File: src/rtl/id_stage_pipe_pkg.sv
// Purpose: shared decode constants, control bundle and opcode helpers for the MUSA ID/EX path.
// Latency: n/a (types and pure functions only).
// Backpressure: n/a.
package id_pkg;

  localparam logic [5:0] OP_RTYPE = 6'h00;
  localparam logic [5:0] OP_ADDI  = 6'h08;
  localparam logic [5:0] OP_LW    = 6'h23;
  localparam logic [5:0] OP_SW    = 6'h2B;
  localparam logic [5:0] OP_BEQ   = 6'h04;
  localparam logic [5:0] OP_J     = 6'h02;

  localparam logic [1:0] ALU_ADD   = 2'd0;
  localparam logic [1:0] ALU_SUB   = 2'd1;
  localparam logic [1:0] ALU_FUNCT = 2'd2;

  // Control bundle handed to EX alongside the operands.
  typedef struct packed {
    logic [1:0] alu_op;
    logic       alu_src;
    logic       mem_read;
    logic       mem_write;
    logic       mem_to_reg;
    logic       reg_write;
    logic       branch;
    logic       jump;
  } ctrl_t;

  // Which instruction field names the destination register.
  typedef enum logic [1:0] {
    DEST_NONE,
    DEST_RD,
    DEST_RT
  } dest_sel_e;

  // Unknown opcodes fall through to an all-zero bundle.
  function automatic ctrl_t decode_ctrl(input logic [5:0] op);
    ctrl_t c;
    c = '0;
    c.alu_op = ALU_ADD;
    case (op)
      OP_RTYPE: begin c.alu_op = ALU_FUNCT; c.reg_write = 1'b1; end
      OP_ADDI:  begin c.alu_src = 1'b1; c.reg_write = 1'b1; end
      OP_LW:    begin c.alu_src = 1'b1; c.mem_read = 1'b1; c.mem_to_reg = 1'b1; c.reg_write = 1'b1; end
      OP_SW:    begin c.alu_src = 1'b1; c.mem_write = 1'b1; end
      OP_BEQ:   begin c.alu_op = ALU_SUB; c.branch = 1'b1; end
      OP_J:     c.jump = 1'b1;
      default:  c = '0;
    endcase
    return c;
  endfunction

  // rt is a true source operand only for these formats.
  function automatic logic uses_rt(input logic [5:0] op);
    return (op == OP_RTYPE) || (op == OP_SW) || (op == OP_BEQ);
  endfunction

  function automatic dest_sel_e dest_sel(input logic [5:0] op);
    case (op)
      OP_RTYPE:      return DEST_RD;
      OP_ADDI, OP_LW: return DEST_RT;
      default:       return DEST_NONE;
    endcase
  endfunction

endpackage

File: src/rtl/id_stage_pipe_regfile.sv
// Purpose: NREG x XLEN register file, two combinational read ports, one write port, r0 hardwired to 0.
// Latency: reads 0 cycles, writes land at the clock edge.
// Backpressure: none; optional write-to-read bypass under ID_BYPASS_EN.
module regfile_param #(
  parameter int XLEN = 32,
  parameter int NREG = 32,
  parameter int AW   = $clog2(NREG)
) (
  input  logic            clk,
  input  logic            rst_n,
  input  logic            we,
  input  logic [AW-1:0]   waddr,
  input  logic [XLEN-1:0] wdata,
  input  logic [AW-1:0]   raddr0,
  input  logic [AW-1:0]   raddr1,
  output logic [XLEN-1:0] rdata0,
  output logic [XLEN-1:0] rdata1
);

  logic [XLEN-1:0] mem [NREG];

  // Storage: cleared on reset, writes to index 0 dropped.
  always_ff @(posedge clk or negedge rst_n) begin
    if (!rst_n) begin
      for (int i = 0; i < NREG; i++) mem[i] <= '0;
    end else if (we && waddr != '0) begin
      mem[waddr] <= wdata;
    end
  end

  // Read ports; with bypass a same-cycle write is visible to the reader.
  always_comb begin
    rdata0 = (raddr0 == '0) ? '0 : mem[raddr0];
    rdata1 = (raddr1 == '0) ? '0 : mem[raddr1];
`ifdef ID_BYPASS_EN
    if (we && waddr != '0 && waddr == raddr0) rdata0 = wdata;
    if (we && waddr != '0 && waddr == raddr1) rdata1 = wdata;
`endif
  end

endmodule

File: src/rtl/id_stage_pipe.sv
// Purpose: MUSA instruction decode; regfile read, imm sign-extend, load-use bubble, ID/EX register (option ID_BYPASS_EN).
// Latency: 1 cycle from accept to ex_* outputs.
// Backpressure: id_ready drops on ex stall, load-use hazard or flush; ID/EX holds while ex_ready=0.
module id_stage_pipe #(
  parameter int XLEN  = 32,
  parameter int NREG  = 32,
  parameter int IMM_W = 16,
  parameter int CNT_W = 16,
  localparam int AW   = $clog2(NREG)
) (
  input  logic             clk,
  input  logic             rst,
  input  logic             if_valid,
  input  logic [31:0]      if_instr,
  input  logic [XLEN-1:0]  if_pc,
  output logic             id_ready,
  input  logic             ex_ready,
  input  logic             flush,
  input  logic             wb_we,
  input  logic [AW-1:0]    wb_addr,
  input  logic [XLEN-1:0]  wb_data,
  output logic             ex_valid,
  output logic [XLEN-1:0]  ex_pc,
  output logic [XLEN-1:0]  ex_rs_data,
  output logic [XLEN-1:0]  ex_rt_data,
  output logic [XLEN-1:0]  ex_imm,
  output logic [AW-1:0]    ex_rs,
  output logic [AW-1:0]    ex_rt,
  output logic [AW-1:0]    ex_dest,
  output logic [25:0]      ex_jump_target,
  output logic [1:0]       ex_alu_op,
  output logic             ex_alu_src,
  output logic             ex_mem_read,
  output logic             ex_mem_write,
  output logic             ex_mem_to_reg,
  output logic             ex_reg_write,
  output logic             ex_branch,
  output logic             ex_jump,
  output logic [CNT_W-1:0] stall_cnt
);
  import id_pkg::*;

  logic [5:0]      op;
  logic [AW-1:0]   rs, rt, rd, dest;
  logic [XLEN-1:0] imm_ext, rs_data, rt_data;
  ctrl_t           ctrl, ex_ctrl;
  logic            hazard, advance, accept;

  assign op      = if_instr[31:26];
  assign rs      = if_instr[21 +: AW];
  assign rt      = if_instr[16 +: AW];
  assign rd      = if_instr[11 +: AW];
  assign imm_ext = {{(XLEN-IMM_W){if_instr[IMM_W-1]}}, if_instr[IMM_W-1:0]};
  assign ctrl    = decode_ctrl(op);

  regfile_param #(.XLEN(XLEN), .NREG(NREG), .AW(AW)) u_rf (
    .clk    (clk),
    .rst_n  (rst),
    .we     (wb_we),
    .waddr  (wb_addr),
    .wdata  (wb_data),
    .raddr0 (rs),
    .raddr1 (rt),
    .rdata0 (rs_data),
    .rdata1 (rt_data)
  );

  // Resolve the destination index; non-writing instructions carry 0.
  always_comb begin
    dest = '0;
    case (dest_sel(op))
      DEST_RD: dest = rd;
      DEST_RT: dest = rt;
      default: dest = '0;
    endcase
  end

  // A load in EX whose result feeds this instruction forces one bubble.
  assign hazard   = ex_valid && ex_ctrl.mem_read && (ex_dest != '0) &&
                    ((ex_dest == rs) || (uses_rt(op) && (ex_dest == rt)));
  assign advance  = !ex_valid || ex_ready;
  assign id_ready = advance && !hazard && !flush;
  assign accept   = if_valid && id_ready;

  // ID/EX register: flush kills, accept loads, otherwise bubble on advance or hold.
  always_ff @(posedge clk or negedge rst) begin
    if (!rst) begin
      ex_valid       <= 1'b0;
      ex_pc          <= '0;
      ex_rs_data     <= '0;
      ex_rt_data     <= '0;
      ex_imm         <= '0;
      ex_rs          <= '0;
      ex_rt          <= '0;
      ex_dest        <= '0;
      ex_jump_target <= '0;
      ex_ctrl        <= '0;
    end else if (flush) begin
      ex_valid <= 1'b0;
    end else if (advance) begin
      ex_valid <= accept;
      if (accept) begin
        ex_pc          <= if_pc;
        ex_rs_data     <= rs_data;
        ex_rt_data     <= rt_data;
        ex_imm         <= imm_ext;
        ex_rs          <= rs;
        ex_rt          <= rt;
        ex_dest        <= dest;
        ex_jump_target <= if_instr[25:0];
        ex_ctrl        <= ctrl;
      end
    end
  end

  // Count bubbles actually inserted for a waiting instruction; sticks at all-ones.
  always_ff @(posedge clk or negedge rst) begin
    if (!rst) begin
      stall_cnt <= '0;
    end else if (if_valid && hazard && advance && !flush && stall_cnt != '1) begin
      stall_cnt <= stall_cnt + 1'b1;
    end
  end

  assign ex_alu_op     = ex_ctrl.alu_op;
  assign ex_alu_src    = ex_ctrl.alu_src;
  assign ex_mem_read   = ex_ctrl.mem_read;
  assign ex_mem_write  = ex_ctrl.mem_write;
  assign ex_mem_to_reg = ex_ctrl.mem_to_reg;
  assign ex_reg_write  = ex_ctrl.reg_write;
  assign ex_branch     = ex_ctrl.branch;
  assign ex_jump       = ex_ctrl.jump;

endmodule

File: config.mk
export PLATFORM = asap7
export DESIGN_NAME = id_stage_pipe
export DESIGN_NICKNAME = d
export VERILOG_FILES = /design/src/rtl/id_stage_pipe_pkg.sv /design/src/rtl/id_stage_pipe_regfile.sv /design/src/rtl/id_stage_pipe.sv
export SDC_FILE = /design/constraint.sdc
export NUM_CORES = 2
export LEC_CHECK = 0
export BUFFER_PORTS_ARGS = -buffer_cell BUFx2_ASAP7_75t_R
export CAP_MARGIN = 40
export CELL_PAD_IN_SITES_DETAIL_PLACEMENT = 0
export CELL_PAD_IN_SITES_GLOBAL_PLACEMENT = 1
export CORE_MARGIN = 1
export CORE_UTILIZATION = 46
export CORNER = BC
export DETAILED_ROUTE_END_ITERATION = 16
export PLACE_DENSITY = 0.88
export SLEW_MARGIN = 20
export SYNTH_ARGS = -nofsm -noshare
export SYNTH_HDL_FRONTEND = slang
export SYNTH_SLANG_ARGS = --single-unit
File: constraint.sdc
# times in ps, capacitances in fF
create_clock -name clk -period 240 [get_ports clk]
set_input_delay 24 -clock clk [delete_from_list [all_inputs] [get_ports clk]]
set_output_delay 24 -clock clk [all_outputs]
set_load 1 [all_outputs]
File: asap7_excerpts/config.mk
# From asap7/config.mk (excerpt)
# The design's config.mk overrides what is set with ?=.
export DONT_USE_CELLS          = *x1p*_ASAP7* *xp*_ASAP7*
export DONT_USE_CELLS          += SDF* ICG*
export MIN_ROUTING_LAYER       ?= M2
export MIN_CLK_ROUTING_LAYER   ?= M4
export MAX_ROUTING_LAYER       ?= M7
File: asap7_excerpts/tech.lef
# From asap7/lef/asap7_tech_1x_201209.lef (excerpt)
LAYER M1
  TYPE ROUTING ;
  DIRECTION VERTICAL ;
  PITCH 0.036 ;
  WIDTH 0.018 ;
END M1
LAYER M2
  TYPE ROUTING ;
  DIRECTION HORIZONTAL ;
  WIDTH 0.018 ;
  PITCH 0.045 0.036 ;
END M2
LAYER M3
  TYPE ROUTING ;
  DIRECTION VERTICAL ;
  PITCH 0.036 ;
  WIDTH 0.018 ;
END M3
LAYER M4
  TYPE ROUTING ;
  DIRECTION HORIZONTAL ;
  PITCH 0.048 ;
  WIDTH 0.024 ;
END M4
LAYER M5
  TYPE ROUTING ;
  DIRECTION VERTICAL ;
  PITCH 0.048 ;
  WIDTH 0.024 ;
END M5
LAYER M6
  TYPE ROUTING ;
  DIRECTION HORIZONTAL ;
  PITCH 0.064 ;
  WIDTH 0.032 ;
END M6
LAYER M7
  TYPE ROUTING ;
  DIRECTION VERTICAL ;
  PITCH 0.064 ;
  WIDTH 0.032 ;
  TYPE ROUTING ;
  DIRECTION VERTICAL ;
END M7
# From asap7/lef/asap7sc7p5t_28_R_1x_220121a.lef (excerpt)
SITE asap7sc7p5t
  CLASS CORE ;
  SIZE 0.054 BY 0.270 ;
END asap7sc7p5t
File: asap7_excerpts/setRC.tcl
# From asap7/setRC.tcl (excerpt)
# Resistance in kohm and capacitance in fF, per um of wire. Final timing uses extracted values instead.
set_layer_rc -layer M2 -resistance 4.62311E-02 -capacitance 1.84542E-01
set_layer_rc -layer M3 -resistance 3.63251E-02 -capacitance 1.53955E-01
set_layer_rc -layer M4 -resistance 2.03083E-02 -capacitance 1.89434E-01
set_layer_rc -layer M5 -resistance 1.93005E-02 -capacitance 1.71593E-01
set_layer_rc -layer M6 -resistance 1.18619E-02 -capacitance 1.76146E-01
set_layer_rc -layer M7 -resistance 1.25311E-02 -capacitance 1.47030E-01
set_wire_rc -signal -resistance 3.23151E-02 -capacitance 1.73323E-01
set_wire_rc -clock -resistance 5.13971E-02 -capacitance 1.44549E-01
File: asap7_excerpts/cells.lib
/* An excerpt, not the whole library; the values are those that the flow read. Cells: for some kinds
   of gate, the type with the most total area after synthesis. Some cells of the worst setup path
   after synthesis are included. Delay tables are given for some arcs of that path, cut to the rows
   and columns near its slews and loads. Where several tables fit an arc's edges, the slowest sets
   its delay; tables that set no delay on this path are left out. The other tables are samples, cut
   to their first index points. Units and nominal conditions, the same in each file, are given once.
   Everything else is left out. */
/* asap7/lib/NLDM/asap7sc7p5t_AO_RVT_FF_nldm_211120.lib.gz */
library (asap7sc7p5t_AO_RVT_FF_nldm_211120) {
  delay_model : table_lookup;
  capacitive_load_unit (1,ff);
  leakage_power_unit : "1pW";
  time_unit : "1ps";
  voltage_unit : "1V";
  nom_temperature : 0;
  nom_voltage : 0.77;
  operating_conditions (PVT_0P77V_0C) {
    process : 1;
    temperature : 0;
    voltage : 0.77;
  }
  cell (AO21x1_ASAP7_75t_R) {
    area : 0.08748;
    leakage_power () {
      value : 82.0151;
    }
    pin (Y) {
      direction : output;
      function : "(A1 * A2) + (B)";
    }
    pin (A1) {
      direction : input;
      capacitance : 0.620008;
    }
    pin (A2) {
      direction : input;
      capacitance : 0.634173;
    }
    pin (B) {
      direction : input;
      capacitance : 0.634463;
    }
  }
}
/* asap7/lib/NLDM/asap7sc7p5t_INVBUF_RVT_FF_nldm_220122.lib.gz */
library (asap7sc7p5t_INVBUF_RVT_FF_nldm_211120) {
  lu_table_template (delay_template_7x7_x1) {
    variable_1 : input_net_transition;
    variable_2 : total_output_net_capacitance;
  }
  cell (BUFx6f_ASAP7_75t_R) {
    area : 0.1458;
    pin (Y) {
      direction : output;
      function : "A";
      timing () {
        related_pin : "A";
        timing_sense : positive_unate;
        timing_type : combinational;
        cell_fall (delay_template_7x7_x1) {
          index_1 ("20, 40");
          index_2 ("2.88, 5.76, 11.52");
          values ( \
            "16.4406, 18.0847, 20.795", \
            "20.8547, 22.59, 25.426" \
          );
        }
      }
    }
    pin (A) {
      direction : input;
      capacitance : 1.33316;
    }
  }
}
/* asap7/lib/NLDM/asap7sc7p5t_OA_RVT_FF_nldm_211120.lib.gz */
library (asap7sc7p5t_OA_RVT_FF_nldm_211120) {
  lu_table_template (delay_template_7x7_x1) {
    variable_1 : input_net_transition;
    variable_2 : total_output_net_capacitance;
  }
  cell (OA211x2_ASAP7_75t_R) {
    area : 0.11664;
    leakage_power () {
      value : 109.87;
    }
    pin (Y) {
      direction : output;
      function : "(A1 * B * C) + (A2 * B * C)";
    }
    pin (A1) {
      direction : input;
      capacitance : 0.541166;
    }
    pin (A2) {
      direction : input;
      capacitance : 0.570419;
    }
    pin (B) {
      direction : input;
      capacitance : 0.437017;
    }
    pin (C) {
      direction : input;
      capacitance : 0.447261;
    }
  }
  cell (OA33x2_ASAP7_75t_R) {
    area : 0.1458;
    pin (Y) {
      direction : output;
      function : "(A1 * B1) + (A1 * B2) + (A1 * B3) + (A2 * B1) + (A2 * B2) + (A2 * B3) + (A3 * B1) + (A3 * B2) + (A3 * B3)";
      timing () {
        related_pin : "B1";
        timing_sense : positive_unate;
        timing_type : combinational;
        when : "(A1 * !A2 * !A3 * !B2 * !B3)";
        cell_fall (delay_template_7x7_x1) {
          index_1 ("5, 10");
          index_2 ("1.44, 2.88, 5.76, 11.52");
          values ( \
            "26.1078, 29.4156, 34.6233, 43.07", \
            "26.9047, 30.2024, 35.4102, 43.8606" \
          );
        }
      }
    }
    pin (A1) {
      direction : input;
      capacitance : 0.578531;
    }
    pin (A2) {
      direction : input;
      capacitance : 0.549407;
    }
    pin (A3) {
      direction : input;
      capacitance : 0.613542;
    }
    pin (B1) {
      direction : input;
      capacitance : 0.612837;
    }
    pin (B2) {
      direction : input;
      capacitance : 0.593412;
    }
    pin (B3) {
      direction : input;
      capacitance : 0.648884;
    }
  }
}
/* asap7/lib/NLDM/asap7sc7p5t_SIMPLE_RVT_FF_nldm_211120.lib.gz */
library (asap7sc7p5t_SIMPLE_RVT_FF_nldm_250407) {
  lu_table_template (delay_template_7x7) {
    variable_1 : input_net_transition;
    variable_2 : total_output_net_capacitance;
  }
  cell (NAND2x1_ASAP7_75t_R) {
    area : 0.08748;
    cell_leakage_power : 73.0228;
    leakage_power () {
      value : 73.0228;
    }
    pin (Y) {
      direction : output;
      function : "(!A) + (!B)";
    }
    pin (A) {
      direction : input;
      capacitance : 1.07898;
    }
    pin (B) {
      direction : input;
      capacitance : 1.08055;
    }
  }
  cell (NOR2x1_ASAP7_75t_R) {
    area : 0.08748;
    cell_leakage_power : 45.8729;
    leakage_power () {
      value : 45.8729;
    }
    pin (Y) {
      direction : output;
      function : "(!A * !B)";
    }
    pin (A) {
      direction : input;
      capacitance : 1.08944;
    }
    pin (B) {
      direction : input;
      capacitance : 1.10419;
    }
  }
  cell (OR4x1_ASAP7_75t_R) {
    area : 0.10206;
    pin (Y) {
      direction : output;
      function : "(A) + (B) + (C) + (D)";
      timing () {
        related_pin : "B";
        timing_sense : positive_unate;
        timing_type : combinational;
        cell_fall (delay_template_7x7) {
          index_1 ("5, 10, 20");
          index_2 ("0.72, 1.44, 2.88, 5.76");
          values ( \
            "23.7375, 26.6206, 31.3224, 39.2383", \
            "24.6858, 27.5613, 32.2623, 40.1823", \
            "26.8262, 29.6945, 34.3977, 42.3257" \
          );
        }
      }
      timing () {
        related_pin : "D";
        timing_sense : positive_unate;
        timing_type : combinational;
        cell_fall (delay_template_7x7) {
          index_1 ("5, 10, 20");
          index_2 ("0.72, 1.44, 2.88");
          values ( \
            "25.4774, 28.3551, 33.0621", \
            "26.2724, 29.148, 33.85", \
            "27.7786, 30.6621, 35.3639" \
          );
        }
      }
    }
    pin (A) {
      direction : input;
      capacitance : 0.65693;
    }
    pin (B) {
      direction : input;
      capacitance : 0.613645;
    }
    pin (C) {
      direction : input;
      capacitance : 0.612334;
    }
    pin (D) {
      direction : input;
      capacitance : 0.630443;
    }
  }
  cell (XNOR2x1_ASAP7_75t_R) {
    area : 0.17496;
    pin (Y) {
      direction : output;
      function : "(A * B) + (!A * !B)";
      timing () {
        related_pin : "B";
        timing_sense : non_unate;
        timing_type : combinational;
        cell_rise (delay_template_7x7) {
          index_1 ("10, 20");
          index_2 ("0.72, 1.44");
          values ( \
            "8.69749, 10.626", \
            "10.4827, 12.7339" \
          );
        }
      }
    }
    pin (A) {
      direction : input;
      capacitance : 1.68122;
    }
    pin (B) {
      direction : input;
      capacitance : 1.69924;
    }
  }
  cell (XNOR2x2_ASAP7_75t_R) {
    area : 0.16038;
    pin (Y) {
      direction : output;
      function : "(A * B) + (!A * !B)";
      timing () {
        related_pin : "A";
        timing_sense : negative_unate;
        timing_type : combinational;
        when : "!B";
        cell_fall (delay_template_7x7) {
          index_1 ("20, 40");
          index_2 ("1.44, 2.88, 5.76");
          values ( \
            "28.2334, 30.7988, 35.0457", \
            "31.4746, 34.0404, 38.2794" \
          );
        }
      }
    }
    pin (A) {
      direction : input;
      capacitance : 1.08224;
    }
    pin (B) {
      direction : input;
      capacitance : 1.01434;
    }
  }
}
/* asap7/lib/NLDM/asap7sc7p5t_SEQ_RVT_FF_nldm_220123.lib */
library (asap7sc7p5t_SEQ_RVT_FF_nldm_220123) {
  lu_table_template (delay_template_7x7) {
    variable_1 : input_net_transition;
    variable_2 : total_output_net_capacitance;
  }
  power_lut_template (passive_power_template_7x1) {
    variable_1 : input_transition_time;
  }
  cell (DFFASRHQNx1_ASAP7_75t_R) {
    area : 0.37908;
    leakage_power () {
      value : 190.671;
    }
    pin (QN) {
      direction : output;
      function : "IQN";
      timing () {
        related_pin : "CLK";
        timing_sense : non_unate;
        timing_type : rising_edge;
        cell_rise (delay_template_7x7) {
          index_1 ("5, 10");
          index_2 ("2.88, 5.76");
          values ( \
            "46.3054, 55.9834", \
            "47.8334, 57.5094" \
          );
        }
      }
    }
    pin (CLK) {
      direction : input;
      capacitance : 0.503152;
      internal_power () {
        when : "(!D * !RESETN * !SETN * !QN)";
        rise_power (passive_power_template_7x1) {
          index_1 ("5, 10");
          values ( \
            "0.3345, 0.32966" \
          );
        }
      }
    }
    pin (D) {
      direction : input;
      capacitance : 0.623429;
    }
    pin (RESETN) {
      direction : input;
      capacitance : 0.802909;
    }
    pin (SETN) {
      direction : input;
      capacitance : 1.16446;
    }
    ff (IQN,IQNN) {
      clear : "!SETN";
      clocked_on : "CLK";
      next_state : "!D";
      preset : "!RESETN";
    }
  }
}
# [The excerpt's cells in the synthesized netlist]
[synth_cells_by_type] cell="DFFASRHQNx1" count=1143 total_area_um2=433.288
[synth_cells_by_type] cell="AO21x1" count=1233 total_area_um2=107.863
[synth_cells_by_type] cell="OA211x2" count=883 total_area_um2=102.993
[synth_cells_by_type] cell="NOR2x1" count=1034 total_area_um2=90.454
[synth_cells_by_type] cell="NAND2x1" count=936 total_area_um2=81.881
[synth_cells_by_type] cell="OA33x2" count=74 total_area_um2=10.789
[synth_cells_by_type] cell="OR4x1" count=53 total_area_um2=5.409
[synth_cells_by_type] cell="XNOR2x2" count=13 total_area_um2=2.085
[synth_cells_by_type] cell="XNOR2x1" count=8 total_area_um2=1.400
[synth_cells_by_type] cell="BUFx6f" count=3 total_area_um2=0.437
[synth_cells_by_type] cell="other types (21)" count=2321 total_area_um2=165.629
[synth_cells_by_type] cell="all cells" count=7701 total_area_um2=1002.229

# [Worst setup path after synthesis, arc by arc]
# OpenSTA, ideal clock, no wires.
[synth_launch] kind="flip-flop to flip-flop" launch_clk_at_ps=0.0
[synth_arcs] cell="DFFASRHQNx1" arc="CLK to QN" edge_in_out="rise to rise" input_slew_ps=0.0 load_fF=3.92 arc_delay_ps=48.3
[synth_arcs] cell="XNOR2x2" arc="A to Y" edge_in_out="rise to fall" input_slew_ps=33.3 load_fF=0.61 arc_delay_ps=28.9
[synth_arcs] cell="OR4x1" arc="B to Y" edge_in_out="fall to fall" input_slew_ps=7.0 load_fF=0.61 arc_delay_ps=23.7
[synth_arcs] cell="OA33x2" arc="B1 to Y" edge_in_out="fall to fall" input_slew_ps=9.4 load_fF=3.52 arc_delay_ps=31.3
[synth_arcs] cell="OR4x1" arc="B to Y" edge_in_out="fall to fall" input_slew_ps=17.6 load_fF=3.10 arc_delay_ps=34.5
[synth_arcs] cell="BUFx6f" arc="A to Y" edge_in_out="fall to fall" input_slew_ps=21.8 load_fF=8.48 arc_delay_ps=19.8
[synth_arcs] cell="OR4x1" arc="D to Y" edge_in_out="fall to fall" input_slew_ps=11.0 load_fF=1.70 arc_delay_ps=30.1
[synth_arcs] cell="XNOR2x1" arc="B to Y" edge_in_out="fall to rise" input_slew_ps=15.4 load_fF=0.62 arc_delay_ps=9.4
[synth_capture] arrival_time_ps=225.9 t_required_ps=224.8 slack_ps=-1.2

==> key figures <==
Status
  – Status: finished, violations left
  – Failing checks: negative setup slack

Layout
  – Max reg flops: 992
  – Multi-input gate area: 478 sq um
  – Register area: 433 sq um
  – # diodes: 0
  – Largest reg by FF count: u_rf.mem
  – Final net count: 9445
  – Area delta synth->final: 15.5%
  – Filler cell count: 10400
  – Fraction of layout instances using a drive strength above 1: 0.273

STA
  – Final Max Tran Viols: 0
  – Final period utilization: 1.21
  – Clock Skew: 9.16 ps
  – Worst setup margin: -51.5 ps
  – Setup violators final: 152
  – Final count of hold timing violations: 0
  – Slew Limit Headroom: 0.237
  – Post-route setup TNS: -6128 ps
  – RSZ-0062 raised after global routing: yes
  – Max Clock Freq: 3430 MHz
  – Min Tclk post-route: 291 ps
  – Worst hold margin: 12.5 ps
  – Tightest Pin Transition: 244 ps

Detailed routing
  – Initial DRT Pass Iterations: 5
  – Drc violations: 0
  – Iteration-0 DRC Markers: 2995
  – Total Wirelength: 32.5 mm
  – Drt wl/cell: 3.31 microns
  – Drt via density: 8.52
  – M3 WL post-DR: 15.4 mm
  – Final ANT Viol Nets: 0
  – Vias post-DR: 83700
  – M2 WL: 9.45 mm
  – Routed wire length on M4: 6.78 mm

Floorplan
  – Ports: 303
  – # rows: 172
  – Die H: 48.7 microns
  – Die X-Extent: 48.7 microns
  – Starting density of the core: 0.463
  – Total core area: 0.00216 sq mm
  – Die ar.: 0.00237 sq mm

Power
  – Pwr per Cell Area: 21300 mW/mm^2
  – Peak supply drop: 11.3 mV
  – Leak: 604 nW

Logic synthesis
  – Post-synth ARST share: 1.00
  – Seq cells post-synth: 1143
  – Post-synth cell types: 31
  – Yosys warns: 1
  – Fraction of the yosys area taken by sequential cells: 0.432
  – Post-synth top area cell: DFFASRHQNx1
  – Top-count cell post-synth: AO21x1
  – Post-synth design cell area: 0.00100 sq mm
  – Synth area leaders: DFFASRHQNx1, AO21x1, OA211x2
  – Main synth FF type: DFFASRHQNx1
  – Post-Synthesis Cells: 7701
  – Synth top area share: 0.432
  – Synth Area per Inst: 0.130 sq um
  – Most common library cells after synthesis: AO21x1, DFFASRHQNx1, NOR2x1, NAND2x1, OA211x2

Placed design
  – Global placement routability congestion: 0.621
  – DP HPWL: 21.0 mm
  – Port bufs: 302
  – Dpl ws: -20.9 ps

Clock network
  – # clock sinks: 1143
  – H-Tree Depth: 2
  – CTS buffer count: 60
  – CTS tree: built
  – Root buffer cell: BUFx16f
  – CTS max path bufs: 3
  – Clk slew on worst S/H paths: 14 ps
  – Skew-Pair Late Insertion Delay: 84 ps

Global route
  – Vias in the first global route: 70400
  – First-pass GRT wire length: 45.5 mm
  – Total Routing Usage GR: 0.156
  – Grt ovf: 0
  – Largest net degree at the start of global routing: 98

Worst setup path
  – R2r worst-path depth: 9
  – Worst Path Required: 311 ps
  – Largest fanout on the critical path: 8
  – Arr. time, crit path: 362 ps
  – Kind of critical path: reg -> reg
  – Crit end category: flop
  – CP Launch Type: flop

Min path
  – Hold path cells: 4
  – Worst hold path class: in -> reg

Flow run
  – MaxCap Viol Count: 0
[critical path: stages (launching register included)]
cell,delay [ps]
DFFASRHQNx1,54
XNOR2x2,29
OR3x1,20
OA33x2,32
BUFx3,16
BUFx6f,13
OA21x2,25
OA21x2,34
BUFx12f,21
AO32x1,23
[worst paths after layout]
path,start,endpoint,slack [ps]
max,ex_dest[0]$_DFFE_PN0P_,ex_rs_data[19]$_DFFE_PN0P_,-51
min,if_instr[22],ex_rs[1]$_DFFE_PN0P_,12
max reg2reg,ex_dest[0]$_DFFE_PN0P_,ex_rs_data[19]$_DFFE_PN0P_,-51
min reg2reg,ex_jump$_DFFE_PN0P_,ex_jump$_DFFE_PN0P_,39
max in group asynchronous,rst,u_rf.mem[47]$_DFFE_PN0P_,102
min in group asynchronous,rst,u_rf.mem[51]$_DFFE_PN0P_,23
[where the power goes]
| part | switching, mW | internal (mW) | leakage [nW] | total [mW] |
|---|---|---|---|---|
| clock network | 2.68 | 3.82 | 32.2 | 6.50 |
| logic | 3.53 | 4.20 | 435 | 7.73 |
| registers | 1.73 | 8.74 | 137 | 10.5 |
| total | 7.94 | 16.8 | 604 | 24.7 |
[stage by stage]
step                power (mW)  utilization  instances  instance area (sq um)
floorplan                 16.5            -       8843                   1050
global placement          17.8        0.501       9265                   1090
detailed placement        17.9        0.502       9267                   1090
CTS                       24.5        0.532       9784                   1150
global route              25.2        0.535       9817                   1160
finish                    24.7        0.535       9817                   1160
[final cells by class]
cell class | count | share of cell area
Inverter | 785 | 0.0297
Tie cell | 1143 | 0.0432
Tap cell | 431 | 0.0109
Multi-Input combinational cell | 4983 | 0.413
Clock buffer | 92 | 0.0263
Clock inverter | 18 | 0.00161
Timing Repair Buffer | 1222 | 0.101
Sequential cell | 1143 | 0.374
[cell usage in the layout (no fill, tap or decap), drive strengths merged]
cell,instances
TIEHI,1143
OA33,74
NOR3,1
AOI221,1
OR2,16
AO32,64
AO21,1233
AO221,52
OA211,883
DFFASRHQN,1143
INV,802
OR4,53
OR5,5
CKINVDC,1
BUF,1314
OA21,121
AND4,8
AND3,105
XNOR2,21
NAND3,1
AND5,1
OA31,1
OR3,263
NOR2,1034
AND2,95
NAND2,936
OA22,1
OAI21,14
[cell families (layout without fill, tap and decap cells)]
group | count (synthesis) | count (layout) | share of synthesized area
AND/OR/NAND/NOR | 2518 | 2518 | 0.221
AO/OA/AOI/OAI | 2444 | 2444 | 0.251
buffers and inverters | 1574 | 2117 | 0.0925
flip-flops | 1143 | 1143 | 0.432
XOR/XNOR | 21 | 21 | 0.00348
other | 1 | 1143 | 0.0000436
[per-layer routing]
| metal | up-vias | share of wire | track usage |
|---|---|---|---|
| M6 | 6 | 0.0011 | 0 |
| M3 | 9084 | 0.47 | 0.311 |
| M2 | 45900 | 0.29 | 0.364 |
| M5 | 49 | 0.025 | 0.0255 |
| M4 | 694 | 0.21 | 0.0685 |
| M1 | 28000 | - | - |
| M7 | - | 0.00049 | 0.000650 |
[repair_timing]
action,CTS,global route
endpoints found under the setup margin,130,150
pin swaps,9,29
setup buffers,9,13
resized for setup,46,93
gates cloned,8,21
hold endpoints to repair,1647,0
hold buffers,390,0
Note: power is estimated with default switching activity, not from simulation.
